==> src/rtl/dca_lsu_pkg.sv <==
// dca_lsu_pkg: shared types and constants for the DCA matrix LSU request/response path.
// Rev 1.0
`default_nettype none

package dca_lsu_pkg;

  typedef enum logic [1:0] {
    ST_IDLE  = 2'd0,
    ST_ISSUE = 2'd1,
    ST_DRAIN = 2'd2,
    ST_DONE  = 2'd3
  } lsu_state_e;

  localparam int DCA_BURDEN_LAST_BIT = 0;

  // Data beat width that base address and stride must be aligned to when the check is built in.
  localparam int DCA_BW_DATA = 128;

  function automatic int dca_cnt_width(input int max_outstanding);
    return $clog2(max_outstanding + 1);
  endfunction

endpackage

`default_nettype wire

==> src/rtl/dca_lsu_outstanding_cnt.sv <==
// dca_lsu_outstanding_cnt: saturating up/down counter with full/empty flags.
// Rev 1.0
`default_nettype none

module dca_lsu_outstanding_cnt #(
  parameter int MAX_VAL = 4,
  parameter int CNT_W   = 3
) (
  input  logic clk,
  input  logic rst,
  input  logic clear,
  input  logic inc_i,
  input  logic dec_i,
  output logic full_o,
  output logic empty_o
);

  logic [CNT_W-1:0] count_q;
  logic [CNT_W-1:0] count_d;
  logic             dec_eff;

  // A decrement at zero has nothing to retire, so it is dropped before netting against inc.
  always_comb begin
    dec_eff = dec_i && (count_q != '0);
    count_d = count_q;
    if (inc_i && !dec_eff && (count_q != CNT_W'(MAX_VAL))) begin
      count_d = count_q + CNT_W'(1);
    end else if (!inc_i && dec_eff) begin
      count_d = count_q - CNT_W'(1);
    end
  end

  always_ff @(posedge clk) begin
    if (rst || clear) begin
      count_q <= '0;
    end else begin
      count_q <= count_d;
    end
  end

  assign full_o  = (count_q == CNT_W'(MAX_VAL));
  assign empty_o = (count_q == '0);

endmodule

`default_nettype wire

==> src/rtl/dca_matrix_lsu_req_gen.sv <==
// dca_matrix_lsu_req_gen: issues one LPIXM read per tile row with an outstanding-request cap.
// Rev 1.0; optional DCA_LSU_REQ_ALIGN_CHECK_EN enables the base/stride alignment check.
`default_nettype none

module dca_matrix_lsu_req_gen
  import dca_lsu_pkg::*;
#(
  parameter int BW_ADDR          = 32,
  parameter int MATRIX_SIZE_PARA = 4,
  parameter int BW_LPI_BURDEN    = 1,
  parameter int BW_STRIDE        = 16,
  parameter int MAX_OUTSTANDING  = 4
) (
  input  logic                                  clk,
  input  logic                                  rst,
  input  logic                                  clear,
  input  logic                                  start,
  input  logic [BW_ADDR-1:0]                    base_addr,
  input  logic [BW_STRIDE-1:0]                  stride,
  input  logic [$clog2(MATRIX_SIZE_PARA+1)-1:0] num_row,
  output logic                                  busy,
  output logic                                  done,
  output logic                                  error,
  output logic                                  req_valid,
  input  logic                                  req_ready,
  output logic [BW_ADDR-1:0]                    req_addr,
  output logic [BW_LPI_BURDEN-1:0]              req_burden,
  input  logic                                  rsp_row_done
);

  localparam int BW_ROW = $clog2(MATRIX_SIZE_PARA + 1);
  localparam int CNT_W  = dca_cnt_width(MAX_OUTSTANDING);

  lsu_state_e           state_q;
  logic [BW_ADDR-1:0]   row_addr_q;
  logic [BW_STRIDE-1:0] stride_q;
  logic [BW_ROW-1:0]    row_left_q;
  logic                 error_q;
  logic                 cnt_full;
  logic                 cnt_empty;
  logic                 req_hs;
  logic                 align_err;

`ifdef DCA_LSU_REQ_ALIGN_CHECK_EN
  assign align_err = ((base_addr & BW_ADDR'(DCA_BW_DATA / 8 - 1)) != '0) ||
                     ((stride & BW_STRIDE'(DCA_BW_DATA / 8 - 1)) != '0);
`else
  assign align_err = 1'b0;
`endif

  dca_lsu_outstanding_cnt #(
    .MAX_VAL (MAX_OUTSTANDING),
    .CNT_W   (CNT_W)
  ) u_outstanding_cnt (
    .clk     (clk),
    .rst     (rst),
    .clear   (clear),
    .inc_i   (req_hs),
    .dec_i   (rsp_row_done),
    .full_o  (cnt_full),
    .empty_o (cnt_empty)
  );

  // Valid only ever falls through row_left (handshake) or the cap (which only grows on handshake).
  assign req_valid = (state_q == ST_ISSUE) && (row_left_q != '0) && !cnt_full;
  assign req_hs    = req_valid && req_ready;

  always_ff @(posedge clk) begin
    if (rst || clear) begin
      state_q    <= ST_IDLE;
      row_addr_q <= '0;
      stride_q   <= '0;
      row_left_q <= '0;
      error_q    <= 1'b0;
    end else begin
      case (state_q)
        ST_IDLE: begin
          if (start) begin
            row_addr_q <= base_addr;
            stride_q   <= stride;
            row_left_q <= num_row;
            error_q    <= 1'b0;
            if (align_err) begin
              error_q    <= 1'b1;
              row_left_q <= '0;
              state_q    <= ST_DONE;
            end else if (num_row == '0) begin
              state_q <= ST_DONE;
            end else begin
              state_q <= ST_ISSUE;
            end
          end
        end
        ST_ISSUE: begin
          if (req_hs) begin
            row_addr_q <= row_addr_q + BW_ADDR'(stride_q);
            row_left_q <= row_left_q - BW_ROW'(1);
            if (row_left_q == BW_ROW'(1)) begin
              state_q <= ST_DRAIN;
            end
          end
        end
        ST_DRAIN: begin
          if (cnt_empty && !rsp_row_done) begin
            state_q <= ST_DONE;
          end
        end
        default: begin
          state_q <= ST_IDLE;
        end
      endcase
    end
  end

  always_comb begin
    req_burden = '0;
    req_burden[DCA_BURDEN_LAST_BIT] = (row_left_q == BW_ROW'(1));
  end

  assign req_addr = row_addr_q;
  assign busy     = (state_q != ST_IDLE);
  assign done     = (state_q == ST_DONE);
  assign error    = error_q;

endmodule

`default_nettype wire

==> config.mk <==
export PLATFORM = ihp-sg13g2
export DESIGN_NAME = dca_matrix_lsu_req_gen
export DESIGN_NICKNAME = d
export VERILOG_FILES = /design/src/rtl/dca_lsu_pkg.sv /design/src/rtl/dca_lsu_outstanding_cnt.sv /design/src/rtl/dca_matrix_lsu_req_gen.sv
export SDC_FILE = /design/constraint.sdc
export NUM_CORES = 1
export LEC_CHECK = 0
export ABC_AREA = 1
export BUFFER_PORTS_ARGS = -buffer_cell sg13g2_buf_2
export CAP_MARGIN = 20
export CELL_PAD_IN_SITES_DETAIL_PLACEMENT = 1
export CELL_PAD_IN_SITES_GLOBAL_PLACEMENT = 2
export CORE_MARGIN = 25
export CORE_UTILIZATION = 33
export CTS_BUF_LIST = sg13g2_buf_16
export DETAILED_ROUTE_END_ITERATION = 7
export PLACE_DENSITY_LB_ADDON = 0.1
export SYNTH_ARGS = -nofsm -noshare
export SYNTH_HDL_FRONTEND = slang
export SYNTH_SLANG_ARGS = --single-unit
==> constraint.sdc <==
create_clock -name clk -period 2.6 [get_ports clk]
set_input_delay 0.39 -clock clk [delete_from_list [all_inputs] [get_ports clk]]
set_output_delay 0.39 -clock clk [all_outputs]
set_load 0.03 [all_outputs]
==> results by stage, run 1 <==
Yosys:
- The most frequently used flop master after synthesis is sg13g2_dfrbpq_1.
- The library cell with the largest summed area after synthesis is sg13g2_dfrbpq_1.
- Ranked by instance count, the synthesized netlist is headed by 80 x sg13g2_nand2_1, 78 x sg13g2_a21oi_1, 68 x sg13g2_o21ai_1.
- The warning count from the yosys run is 1.
- The portion of synthesized area spent on multiplexers is 0%.
- The flip-flop and latch count after synthesis is 56.
- Of the total synthesized cell area, the portion taken by AND, OR, NAND and NOR gates is 24.2%.
- After synthesis, flip-flops and latches occupy 40.7% of the total area.
- The post-synthesis cell type count is 32.
- By area the synthesized netlist is led by sg13g2_dfrbpq_1 41%, sg13g2_a21oi_1 11%, sg13g2_o21ai_1 9.2%.
- After synthesis, the largest family of logic cells by area is simple AND/OR/NAND/NOR gates.
- Synthesis produced 525 cells.
- Summing the areas of all compound-gate instances in the mapped netlist gives 23.3% of the synthesized area.
- Among all cell types in the netlist, the one instantiated most often is sg13g2_nand2_1.
- The area fraction of the dominant cell type after synthesis is 40.7%.
- Dividing the synthesized area by the synthesized cell count gives 12.8 µm².
- The mapped netlist covers 6740 µm².
- The synthesized netlist devotes 3.23% of its cell area to XOR and XNOR gates.

Layout:
- The layout overhead on the synthesized area is 25.1%.
- Cells with a size suffix above 1 make up 18.1% of the layout.
- 0 antenna diodes ended up in the layout.
- The number of nets in the layout is 748.
- The area taken by multi-input logic gates is 3420 µm².
- The filler cell count is 1498.
- The register cell area after layout is 2740 µm².
- The filler-free cell count of the finished design is 689.

Floorplan:
- The initial standard-cell utilization of the core is 33.9%.
- The die is 193 µm wide.
- Tap insertion was completed with 0 tapcells.
- In this run the standard cell core region covers 19900 µm².
- The full die area is 37200 µm².
- The number of primary I/O pins is 94.
- The vertical die dimension is 193 µm.
- The number of rows created at floorplan is 37.

Outcome:
- The run finished with clean final reports.

Timing:
- Static timing analysis puts the maximum clock frequency at 458 MHz.
- The number of hold violations in the final report is 0.
- Measured against its own limit, the worst slew margin works out to 88.2%.
- The slew at the pin closest to its max-slew limit is 0.297 ns.
- The routed design could run at a clock period as short as 2.19 ns.
- The largest clock skew in the final design is 0.00469 ns.
- Setup violations remaining at the end of the flow were counted as 0.
- The number of pins exceeding their max-slew limit in the final report is 0.
- Setup repair after global routing left no endpoint under its margin.
- The number of max-fanout violations in the final report is 0.
- The setup TNS is 0 ns.
- After layout, the worst path uses 84.1% of the clock period.

Placed design:
- The congestion estimate from routability-driven global placement came to 0.513.
- Summed over all nets, the half-perimeter wirelength after detailed placement is 14.2 mm.
- The count of port buffers added during placement is 92.
- The total instance count after detailed placement is 680.

Detailed routing:
- After detailed routing, the number of remaining DRC violations is 0.
- The aggregate routed wire length is 17.2 mm.
- The number of vias after detailed routing is 3689.
- The post-route antenna net violation count is 0.
- The detailed router's first-iteration violation count is 132.
- Detailed routing placed a total of 76 µm of wire on Metal4.
- After detailed routing, the average wire length per cell comes to 25.0 µm.
- The length of the first detailed-routing pass in iterations is 4.
- Summed over all nets, wire length on Metal3 after detailed routing comes to 7.75 mm.
- The per-cell via count in the routed design is 5.35.
- The detailed-routing wirelength on Metal2 is 9.38 mm.

Critical path:
- Following the worst setup path forward leads to its endpoint at req_addr[28].
- The worst setup path startpoint is req_addr[0].
- The data required time of the worst path is 2.64 ns.
- The type of the setup path with the least slack is reg2reg.
- For the worst setup path, the data arrival time is 2.22 ns.
- In this run the register-to-register setup slack is 0.41 ns.
- The number of cells on the worst reg-to-reg path is 23.
- The critical path capture point type is a register.
- The capture point of the worst reg-to-reg path is req_addr[28].
- The launching element type of the critical path is a register.
- In this run the worst path has a maximum fanout of 7.
- The startpoint identified for the worst register-to-register timing path is req_addr[0].

GRT:
- The via count of the first global-routing pass is 4005.
- The first global-routing pass estimated 26.6 mm of wire.
- The remaining global-route overflow is 0.
- The pin count of the biggest net entering global routing is 9.
- The initial antenna violation count is 0.
- In the global route stage, overall resource usage came out at 6.36%.

Power:
- The cell-internal power is 1.82 mW.
- In this run switching power makes up 20.2% of total power.
- In this run, the combinational gates consume 12.3% of the power.
- Overall power consumption after layout is estimated at 2.29 mW.
- In this run the power density over the cells is 271 nW/µm².
- The peak supply drop is 2.19 mV.
- In this run, the clock network consumes 33.2% of the power.
- The analysis attributes to net switching a power of 0.461 mW.
- Per report_power, the sequential group accounts for 54.4% of the total.
- The analysis attributes to cell leakage a power of 685 nW.

Clocking:
- Buffers inserted during clock tree synthesis total 9.
- The later pin in the worst-skew pair is clocked with a latency of 0.17 ns.
- The TritonCTS clock tree is done.
- The quantity of gates resized following cts is 0.
- The number of setup buffers added after CTS is 0.
- The clock drives 56 sinks.
- The tree is rooted in a sg13g2_buf_16.
- In this run the deepest clock path goes through 2 buffers.
- Clock-pin slew was measured on the worst setup and hold paths at 0.02 ns.
- In this run the number of H-tree levels came out at 3.
- The number of hold buffers added after CTS was 0.

Hold path:
- Along the worst hold path, the cell count comes to 1.
- The worst min-delay path class is reg2reg.

Run:
- The count of maximum capacitance violations is 0.
how the worst min path moves through the flow:
| stage | from | endpoint | slack (ns) |
|---|---|---|---|
| 2_1_floorplan | u_outstanding_cnt.count_q[2] | u_outstanding_cnt.count_q[2] | 0.27 |
| 3_3_place_gp | u_outstanding_cnt.count_q[2] | u_outstanding_cnt.count_q[2] | 0.29 |
| 4_1_cts | u_outstanding_cnt.count_q[2] | u_outstanding_cnt.count_q[2] | 0.30 |
| 5_1_grt | u_outstanding_cnt.count_q[2] | u_outstanding_cnt.count_q[2] | 0.32 |
| 3_5_place_dp | u_outstanding_cnt.count_q[2] | u_outstanding_cnt.count_q[2] | 0.30 |
| 6_report | u_outstanding_cnt.count_q[2] | u_outstanding_cnt.count_q[2] | 0.30 |
cell families (layout without fill, tap and decap cells):
family / count (synthesis) / in the layout
xor gates and xnor gates: 15 / 15
AOI/OAI and AO/OA: 165 / 165
DFF: 56 / 56
and+or+nand+nor: 195 / 195
buffers and inverters: 92 / 201
other: 2 / 57
cells in the final DEF, fill, tap and decap left out, drive strengths merged:
cell type	n
o21ai	68
dfrbpq	56
tiehi	56
inv	66
nor2	37
xor2	2
tielo	1
nand3	20
a21oi	80
and2	2
nand4	1
and3	1
buf	135
xnor2	13
and4	1
nand2	93
nor4	1
nand2b	20
nor3	12
a221oi	3
nor2b	5
a22oi	2
a21o	12
nand3b	2
sequential cells by signal, summed over array words and instances, names as in the netlist:
| name | count |
|---|---|
| req_addr | 32 |
| row_left_q | 3 |
| state_q | 2 |
| stride_q | 16 |
| u_outstanding_cnt.count_q | 3 |
worst max-delay path: stages (launching register included):
cell and delay (ns):
sg13g2_dfrbpq_1 0.21, sg13g2_nand2_2 0.08, sg13g2_o21ai_1 0.17, sg13g2_nand2_2 0.08, sg13g2_nand3_1 0.06, sg13g2_nand3_1 0.09
sg13g2_nand2_2 0.06, sg13g2_nand2_2 0.06, sg13g2_nand2_2 0.04, sg13g2_nand3_1 0.08, sg13g2_nand2_2 0.06, sg13g2_nand2_2 0.05
sg13g2_nand2_2 0.05, sg13g2_nand2_2 0.05, sg13g2_nand2_2 0.06, sg13g2_nand2_2 0.05, sg13g2_nand2_2 0.05, sg13g2_nand3_1 0.26
sg13g2_nor3_2 0.19, sg13g2_nand2_1 0.08, sg13g2_nand2_1 0.04, sg13g2_nand3_1 0.07, sg13g2_nand2_1 0.05, sg13g2_a21oi_1 0.06
routing by layer:
metal,part of all wire [%],vias up,global-route usage (%)
Metal3,45,24,10.5
Metal1,-,2036,-
Metal5,0,-,0
Metal4,0.44,0,0
Metal2,54,1629,15.5
layout make-up:
type | instances | area share, %
inverters | 66 | 4.28
flip-flops and latches | 56 | 32.5
multi-input cells | 375 | 40.6
tie cells | 57 | 4.91
clock buffers | 9 | 4.84
repair buffers | 126 | 12.8
per-stage QoR:
step           worst slack, ns  cell area, µm²  util, %  hold WS [ns]
6_report                 0.414            8430     42.4         0.301
5_1_grt                  0.144            8430     42.4         0.320
4_1_cts                  0.382            8430     42.4         0.303
3_5_place_dp             0.400            8020     40.4         0.297
3_3_place_gp             0.494            8020     40.4         0.290
2_1_floorplan            0.673            7140        -         0.272
power by group through the flow:
stage | clock [mW] | combinational (mW) | sequential [mW]
after CTS | 0.786 | 0.288 | 1.24
after detailed placement | 0 | 0.286 | 1.25
after floorplan | 0 | 0.157 | 1.27
final | 0.760 | 0.281 | 1.24
after global routing | 0.817 | 0.321 | 1.25
after global placement | 0 | 0.281 | 1.25
(Power assumes the default switching activity.)
==> run 2, diff against run 1 <==
- CORE_UTILIZATION: 33 -> 30
- clock period: 2.6 -> 1.95 ns (I/O delays scaled with it)
==> results by stage, run 2 (same netlist as run 1, synthesis figures left out) <==
Detailed routing:
- The DRC violation count after routing is 0 (unchanged).
- The length of the first detailed-routing pass in iterations is 4 (unchanged).
- The detailed router's first-iteration violation count came to 169 (+28%).
- The number of vias after detailed routing came to 3949 (+7.0%).
- The aggregate routed wire length is 18.2 mm (+5.6%).
- The post-route antenna net violation count came to 0 (unchanged).
- The wire length per cell is 24.1 µm (-3.5%).
- The per-cell via count in the routed design is 5.24 (-2.2%).

Outcome:
- The checks that failed: negative setup slack.
- The run finished, with violations left.

Layout:
- The antenna diode count is 0 (unchanged).
- The flip-flop count of the largest register after layout is 32 (unchanged).
- The finished layout cell area was 9050 µm² (+7.3%).
- The library cells used most frequently in the layout, excluding fill and tap cells, are 98 x sg13g2_buf_2, 89 x sg13g2_buf_1, 79 x sg13g2_nand2_1.
- The post-layout utilization of the core came to 41.1% (-1.3 points).
- The layout overhead on the synthesized area is 34.3%.
- The filler cell count came to 1688 (+13%).
- The filler-free cell count of the finished design was 754 (+9.4%).
- The most common cell after layout, fill and taps aside is sg13g2_buf_2.
- The number of nets in the layout is 813 (+8.7%).
- The proportion of layout cells with a drive suffix above 1 is 20.3% (+2.1 points).

Placed design:
- The area after detailed placement was 8120 µm² (+1.2%).
- The sum of net half-perimeters after detailed placement was 14.2 mm (about the same).
- The worst slack at placement was -0.0944 ns (-0.495 ns).
- The count of port buffers added during placement is 92 (unchanged).
- The final weighted congestion of routability-driven global placement was 0.522 (+1.7%).
- The total instance count after detailed placement was 692 (+1.8%).

Timing:
- The worst setup slack after layout is -0.0129 ns (-0.427 ns).
- The post-route minimum period was 1.96 ns (-0.223 ns).
- The worst hold slack across all endpoints is 0.300 ns (-0.000243 ns).
- The worst slew margin relative to its limit came to 91.6% (+3.4 points).
- The fmax is 509 MHz (+11%).
- The number of hold violations in the final report was 0 (unchanged).
- The final setup violation count was 3 (+3).
- Setup repair after global routing could not meet its margin everywhere.
- The share of the cycle needed by the critical path after routing was 101% (+17 points).
- The setup TNS was -0.0333 ns (-0.0333 ns).
- The number of pins exceeding their max-slew limit in the final report was 0 (unchanged).
- The number of max-fanout violations in the final report was 0 (unchanged).
- The slew at the pin closest to its max-slew limit is 0.210 ns (-0.0865 ns).
- The largest clock skew in the final design is 0.00243 ns (-0.00226 ns).

Clocking:
- The number of CTS-inserted buffers was 9 (unchanged).
- The sink count of the clock tree came to 56 (unchanged).
- The maximum root-to-sink buffer count was 2 (unchanged).
- The level count of the clock H-tree is 3 (unchanged).
- TritonCTS built the clock tree.
- The clock-pin transition on the worst setup and hold timing paths was 0.02 ns (about the same).
- The clock insertion delay at the later pin of the skew report is 0.17 ns (about the same).
- The hold-fix buffer count after cts was 0 (unchanged).
- The buffer cell driving the clock tree root is sg13g2_buf_16.

Floorplan:
- The number of rows created at floorplan is 39 (+5.4%).
- The full die area was 39900 µm² (+7.4%).
- The number of primary I/O pins came to 94 (unchanged).
- The width of the chip was 200 µm (+3.6%).
- The initial standard-cell utilization of the core was 30.6% (-3.3 points).
- The vertical die dimension is 200 µm (+3.6%).
- The count of inserted tapcells is 0 (unchanged).
- The area of the core was 22000 µm² (+11%).

Critical path:
- The total buffers and inverters traversed by the critical path is 2 (+2).
- The worst setup path is captured at a register.
- The data required time of the worst path is 2.00 ns (-0.64 ns).
- The number of gates on the worst path with buffers counted is 24 (+4.3%).
- The count of cells along the worst register-to-register path is 24 (+4.3%).
- The type of the setup path with the least slack is reg2reg.
- The signal arrival time at the worst endpoint is 2.01 ns (-0.21 ns).
- The maximum fanout along the worst path is 4 (-3).
- The slowest stage of the critical path is the sg13g2_dfrbpq_2 cell.
- The startpoint of the most critical register-to-register path is req_addr[0].
- The most common cell type on the critical path is sg13g2_nand2_2.
- STA classifies the critical path startpoint as a register.
- In this run the worst setup path begins at req_addr[0].
- The largest stage delay on the critical path is 0.18 ns (-0.08 ns).
- Traced cell by cell, the critical path runs through nand2_2 > o21ai_1 > nand2_2 > nand3_1 > nand3_1 > nand2_2 > nand2_2 > nand2_2 > nand3_1 > nand2_2 > nand2_2 > nand2_2 > nand2_2 > nand2_2 > nand2_2 > nand2_2 > nand3_1 > buf_4 > nor2_2 > inv_2 > o21ai_1 > nand3_1 > nand2b_2 > a21oi_2.
- The kind of cell adding the most delay to the critical path is simple AND/OR/NAND/NOR gates.

Power:
- The power per standard cell area is 339 nW/µm² (+25%).
- The leakage power is 775 nW (+13%).
- The total power of the final layout is 3.07 mW (+34%).
- The peak supply drop is 6.25 mV (+190%).

GRT:
- The wire length of the first global-routing pass came to 28.4 mm (+6.7%).
- The remaining global-route overflow was 0 (unchanged).
- The pin count of the biggest net entering global routing is 9 (unchanged).
- The initial antenna violation count is 0 (unchanged).
- The overall track demand over capacity in global routing is 6.32% (-0.036 points).
- The via count of the first global-routing pass came to 4359 (+8.8%).

Hold path:
- The number of cells traversed by the worst hold path was 2 (+1).
- The worst hold path belongs to the class reg2reg.
- The hold path startpoint is stride_q[1].

Run:
- The count of maximum capacitance violations was 0 (unchanged).
==> run 2: timing repair <==
| item | in CTS | in global routing |
|---|---|---|
| gates cloned | 0 | 0 |
| setup buffers | 63 | 14 |
| pin swaps | 4 | 15 |
| gates resized for setup | 4 | 22 |
| setup endpoints to repair | 7 | 18 |
==> run 2: final cells by class <==
cell class,instances,area [µm²],share of cell area (%)
sequential,56,2750,30.4
multi-input combinational,375,3500,38.7
clock buffer,9,408,4.51
tie,57,414,4.57
inverter,66,363,4.01
timing repair buffer,191,1610,17.8
==> run 2: path summary, 6_finish.rpt <==
path / endpoint / slack, ns
worst max register to register: req_addr[29] / -0.01
worst min-delay path: stride_q[1] / 0.30
worst min register to register: stride_q[1] / 0.30
worst max-delay path: req_addr[29] / -0.01
==> run 2: routing by layer <==
layer   up-vias  part of all wire, %  wire length, µm  track usage, %
Metal2     1735                   56            10100            16.3
Metal1     2163                    -                -               -
Metal3       51                   43             7780            9.47
Metal5        -                    0                0               0
Metal4        0                  1.7              304           0.347
==> run 2: power by group <==
group	internal (mW)	total, mW	switching (mW)
Sequential	1.63	1.66	0.0332
Clock	0.671	1.02	0.349
Combinational	0.143	0.390	0.247
==> run 2: worst reg2reg max path: cells and delay by family (launching register included) <==
kind | cells | stage delay (ns)
AO/OA/AOI/OAI | 3 | 0.26
flip-flops | 1 | 0.18
AND/OR/NAND/NOR | 19 | 1.25
buffers and inverters | 2 | 0.17
==> run 3, diff against run 2 <==
- ABC_AREA: 1 -> not set
- CORE_UTILIZATION: 30 -> 32
==> results by stage, run 3 <==
Outcome:
- The run finished with clean final reports.

Detailed routing:
- The DRC violation count after routing is 0 (unchanged).
- The detailed-routing wirelength on Metal2 came to 11.5 mm (+14%).
- The aggregate routed wire length was 22.0 mm (+21%).
- The length of the first detailed-routing pass in iterations is 4 (unchanged).
- The per-cell via count in the routed design was 5.95 (+14%).
- The wire length per cell came to 29.0 µm (+20%).
- The post-route antenna net violation count is 0 (unchanged).
- The number of vias after detailed routing is 4519 (+14%).
- The Metal4 routed wirelength was 203 µm (-33%).
- The detailed router's first-iteration violation count came to 201 (+19%).
- The wire length on Metal3 is 10.4 mm (+33%).

Yosys:
- The library cell with the largest summed area after synthesis is sg13g2_dfrbpq_1.
- The most frequently used flop master after synthesis is sg13g2_dfrbpq_1.
- The area fraction of the dominant cell type after synthesis is 34.0% (-6.7 points).
- The mean instance size in the synthesized netlist is 13.4 µm² (+4.4%).
- The cell count after synthesis is 602 (+15%).
- The flip-flop and latch count after synthesis is 56 (unchanged).
- The post-synthesis cell type count came to 35 (+9.4%).
- Sorting the synthesized cells by area gives the leading types as sg13g2_dfrbpq_1 34%, sg13g2_nand2_1 6.7%, sg13g2_o21ai_1 6.3%.
- sg13g2_nand2_1 is the most common cell in the netlist.
- The sequential element share of the synthesized area came to 34.0% (-6.7 points).
- The netlist area before placement is 8060 µm² (+20%).
- The commonest cells after synthesis are 74 x sg13g2_nand2_1, 56 x sg13g2_dfrbpq_1, 56 x sg13g2_o21ai_1.
- The warning count from the yosys run came to 1 (unchanged).

Critical path:
- The worst setup path is captured at a register.
- The worst setup path startpoint is stride_q[10].
- The slowest stage of the critical path belongs to the cell sg13g2_dfrbpq_1.
- The largest stage delay on the critical path came to 0.23 ns (+0.05 ns).
- The signal arrival time at the worst endpoint is 1.80 ns (-0.21 ns).
- The data required time of the worst path is 1.98 ns (-0.02 ns).
- The reg-to-reg setup timing slack is 0.18 ns (+0.19 ns).
- The worst register-to-register path ends at req_addr[29].
- On the critical path the largest part of the delay comes from simple AND/OR/NAND/NOR gates.
- The maximum fanout along the worst path came to 7 (+3).
- The count of cells along the worst register-to-register path came to 10 (-58%).
- The total buffers and inverters traversed by the critical path is 2 (unchanged).
- Traced cell by cell, the critical path runs through and2_1 > nor4_2 > nand4_1 > buf_2 > and2_1 > nand3b_1 > nand2_2 > buf_1 > nand4_1 > a221oi_1.
- The type of the setup path with the least slack is reg2reg.
- The startpoint of the most critical register-to-register path is stride_q[10].
- The worst setup path is launched from a register.

Timing:
- The number of hold violations in the final report was 0 (unchanged).
- The share of the cycle needed by the critical path after routing is 91.0% (-9.7 points).
- The largest clock skew in the final design is 0.00433 ns (+0.00190 ns).
- The number of max-fanout violations in the final report is 0 (unchanged).
- The slew at the pin closest to its max-slew limit came to 0.297 ns (+0.0871 ns).
- The worst slew margin relative to its limit is 88.1% (-3.5 points).
- The setup TNS is 0 ns (+0.0333 ns).
- The post-route minimum period is 1.77 ns (-0.189 ns).
- The fmax came to 564 MHz (+11%).
- The number of pins exceeding their max-slew limit in the final report is 0 (unchanged).
- The worst setup slack after layout came to 0.176 ns (+0.189 ns).
- The worst hold slack across all endpoints is 0.289 ns (-0.0113 ns).
- The final setup violation count is 0 (-3).

Power:
- The leakage power came to 898 nW (+16%).
- The peak supply drop is 5.81 mV (-7.0%).
- The power per standard cell area is 316 nW/µm² (-6.9%).

Clocking:
- The clock insertion delay at the later pin of the skew report is 0.17 ns (about the same).
- The buffer cell driving the clock tree root is sg13g2_buf_16.
- The number of CTS-inserted buffers is 9 (unchanged).
- The hold-fix buffer count after cts was 0 (unchanged).
- The level count of the clock H-tree is 3 (unchanged).
- The maximum root-to-sink buffer count is 2 (unchanged).
- The clock-pin transition on the worst setup and hold timing paths came to 0.03 ns (about the same).
- The sink count of the clock tree was 56 (unchanged).
- The TritonCTS clock tree is done.

Floorplan:
- The count of inserted tapcells is 0 (unchanged).
- The area of the core is 24500 µm² (+11%).
- The full die area came to 43600 µm² (+9.1%).
- The width of the chip is 209 µm (+4.4%).
- The number of rows created at floorplan is 41 (+5.1%).
- The number of primary I/O pins is 94 (unchanged).
- The initial standard-cell utilization of the core is 32.9% (+2.3 points).
- The vertical die dimension is 209 µm (+4.4%).

Layout:
- Compared with the post-synthesis result, the final layout area differs by 18.2%.
- The proportion of layout cells with a drive suffix above 1 is 15.0% (-5.3 points).
- The flip-flop count of the largest register after layout is 32 (unchanged).
- In the layout the commonest cells are 96 x sg13g2_buf_2, 74 x sg13g2_nand2_1, 60 x sg13g2_buf_1.
- The antenna diode count is 0 (unchanged).
- The number of nets in the layout was 818 (+0.62%).
- Leaving out fill and tap cells, the most frequent cell in the layout is sg13g2_buf_2.
- The post-layout utilization of the core is 38.9% (-2.2 points).

Hold path:
- The number of cells traversed by the worst hold path was 3 (+1).
- The worst min-delay path class is in2reg.
- The hold path startpoint is stride[5].
- For hold timing, the worst endpoint is stride_q[5].

GRT:
- The via count of the first global-routing pass is 4933 (+13%).
- The initial antenna violation count is 0 (unchanged).
- The pin count of the biggest net entering global routing was 9 (unchanged).
- The remaining global-route overflow is 0 (unchanged).
- The overall track demand over capacity in global routing is 6.92% (+0.60 points).
- The wire length of the first global-routing pass is 34.1 mm (+20%).

Run:
- The count of maximum capacitance violations is 0 (unchanged).

Placed design:
- The sum of net half-perimeters after detailed placement was 18.0 mm (+27%).
- The final weighted congestion of routability-driven global placement was 0.532 (+1.9%).
- The worst slack at placement is 0.119 ns (+0.213 ns).
- The count of port buffers added during placement is 92 (unchanged).
## run 3: changes by cell type after synthesis, moves of 10 or more
cell,before,now
sg13g2_inv_1,65,27
sg13g2_a21oi_1,78,47
sg13g2_and2_1,2,19
sg13g2_or2_1,0,13
sg13g2_nand2_2,13,1
sg13g2_buf_2,1,16
sg13g2_a221oi_1,3,28
sg13g2_nand4_1,1,16
sg13g2_mux2_1,0,10
sg13g2_nor2_1,34,48
sg13g2_o21ai_1,68,56
sg13g2_and3_1,1,13
sg13g2_buf_1,24,35
## run 3: routing by layer
layer	global-route usage, %	vias to the layer above	part of all wire [%]
Metal2	16.6	2061	52
Metal3	11.6	53	47
Metal4	0	0	0.92
Metal1	-	2405	-
Metal5	0	-	0
## run 3: cell type report
type / instances / area (µm²)
clock buffers: 9 / 408
fillers: 1868 / 14900
inverters: 27 / 147
multi-input cells: 452 / 4480
flip-flops and latches: 56 / 2740
tie cells: 57 / 414
repair buffers: 158 / 1340
## run 3: worst min-delay path: stages
cell            delay, ns
sg13g2_buf_2         0.06
sg13g2_nand2_1       0.03
sg13g2_a21oi_1       0.04
## run 3: where the power goes
part	switching [mW]	internal, mW
clock network	0.358	0.671
logic	0.213	0.123
registers	0.0351	1.61
## run 3: kinds of logic after synthesis
kind of cell	count (synthesis)	share of synthesized area (%)
simple gates	270	30.0
compound gates	156	20.4
mux	10	2.25
buf+inv	92	10.3
xor+xnor	16	2.88
other cells	2	0.180
flops	56	34.0
## run 3: worst max path at each step
stage                         to  slack [ns]  cells past startpoint
floorplan           req_addr[29]        0.29                     10
global placement    req_addr[22]        0.18                      9
detailed placement  req_addr[22]        0.12                      9
CTS                 req_addr[22]        0.10                      9
global route        req_addr[22]     -0.0003                     10
finish              req_addr[29]        0.18                     10
## run 3: through the flow
step	power, mW	area [µm²]	std cells
2_1_floorplan	1.86	8460	657
3_3_place_gp	1.99	9080	747
3_5_place_dp	1.99	9080	747
4_1_cts	3.04	9490	756
5_1_grt	3.13	9530	759
6_report	3.01	9530	759
## run 3: timing repair
item	CTS	global route
setup buffers	0	3
resized for setup	0	2
setup endpoints to repair	0	10
endpoints found under the hold margin	0	0
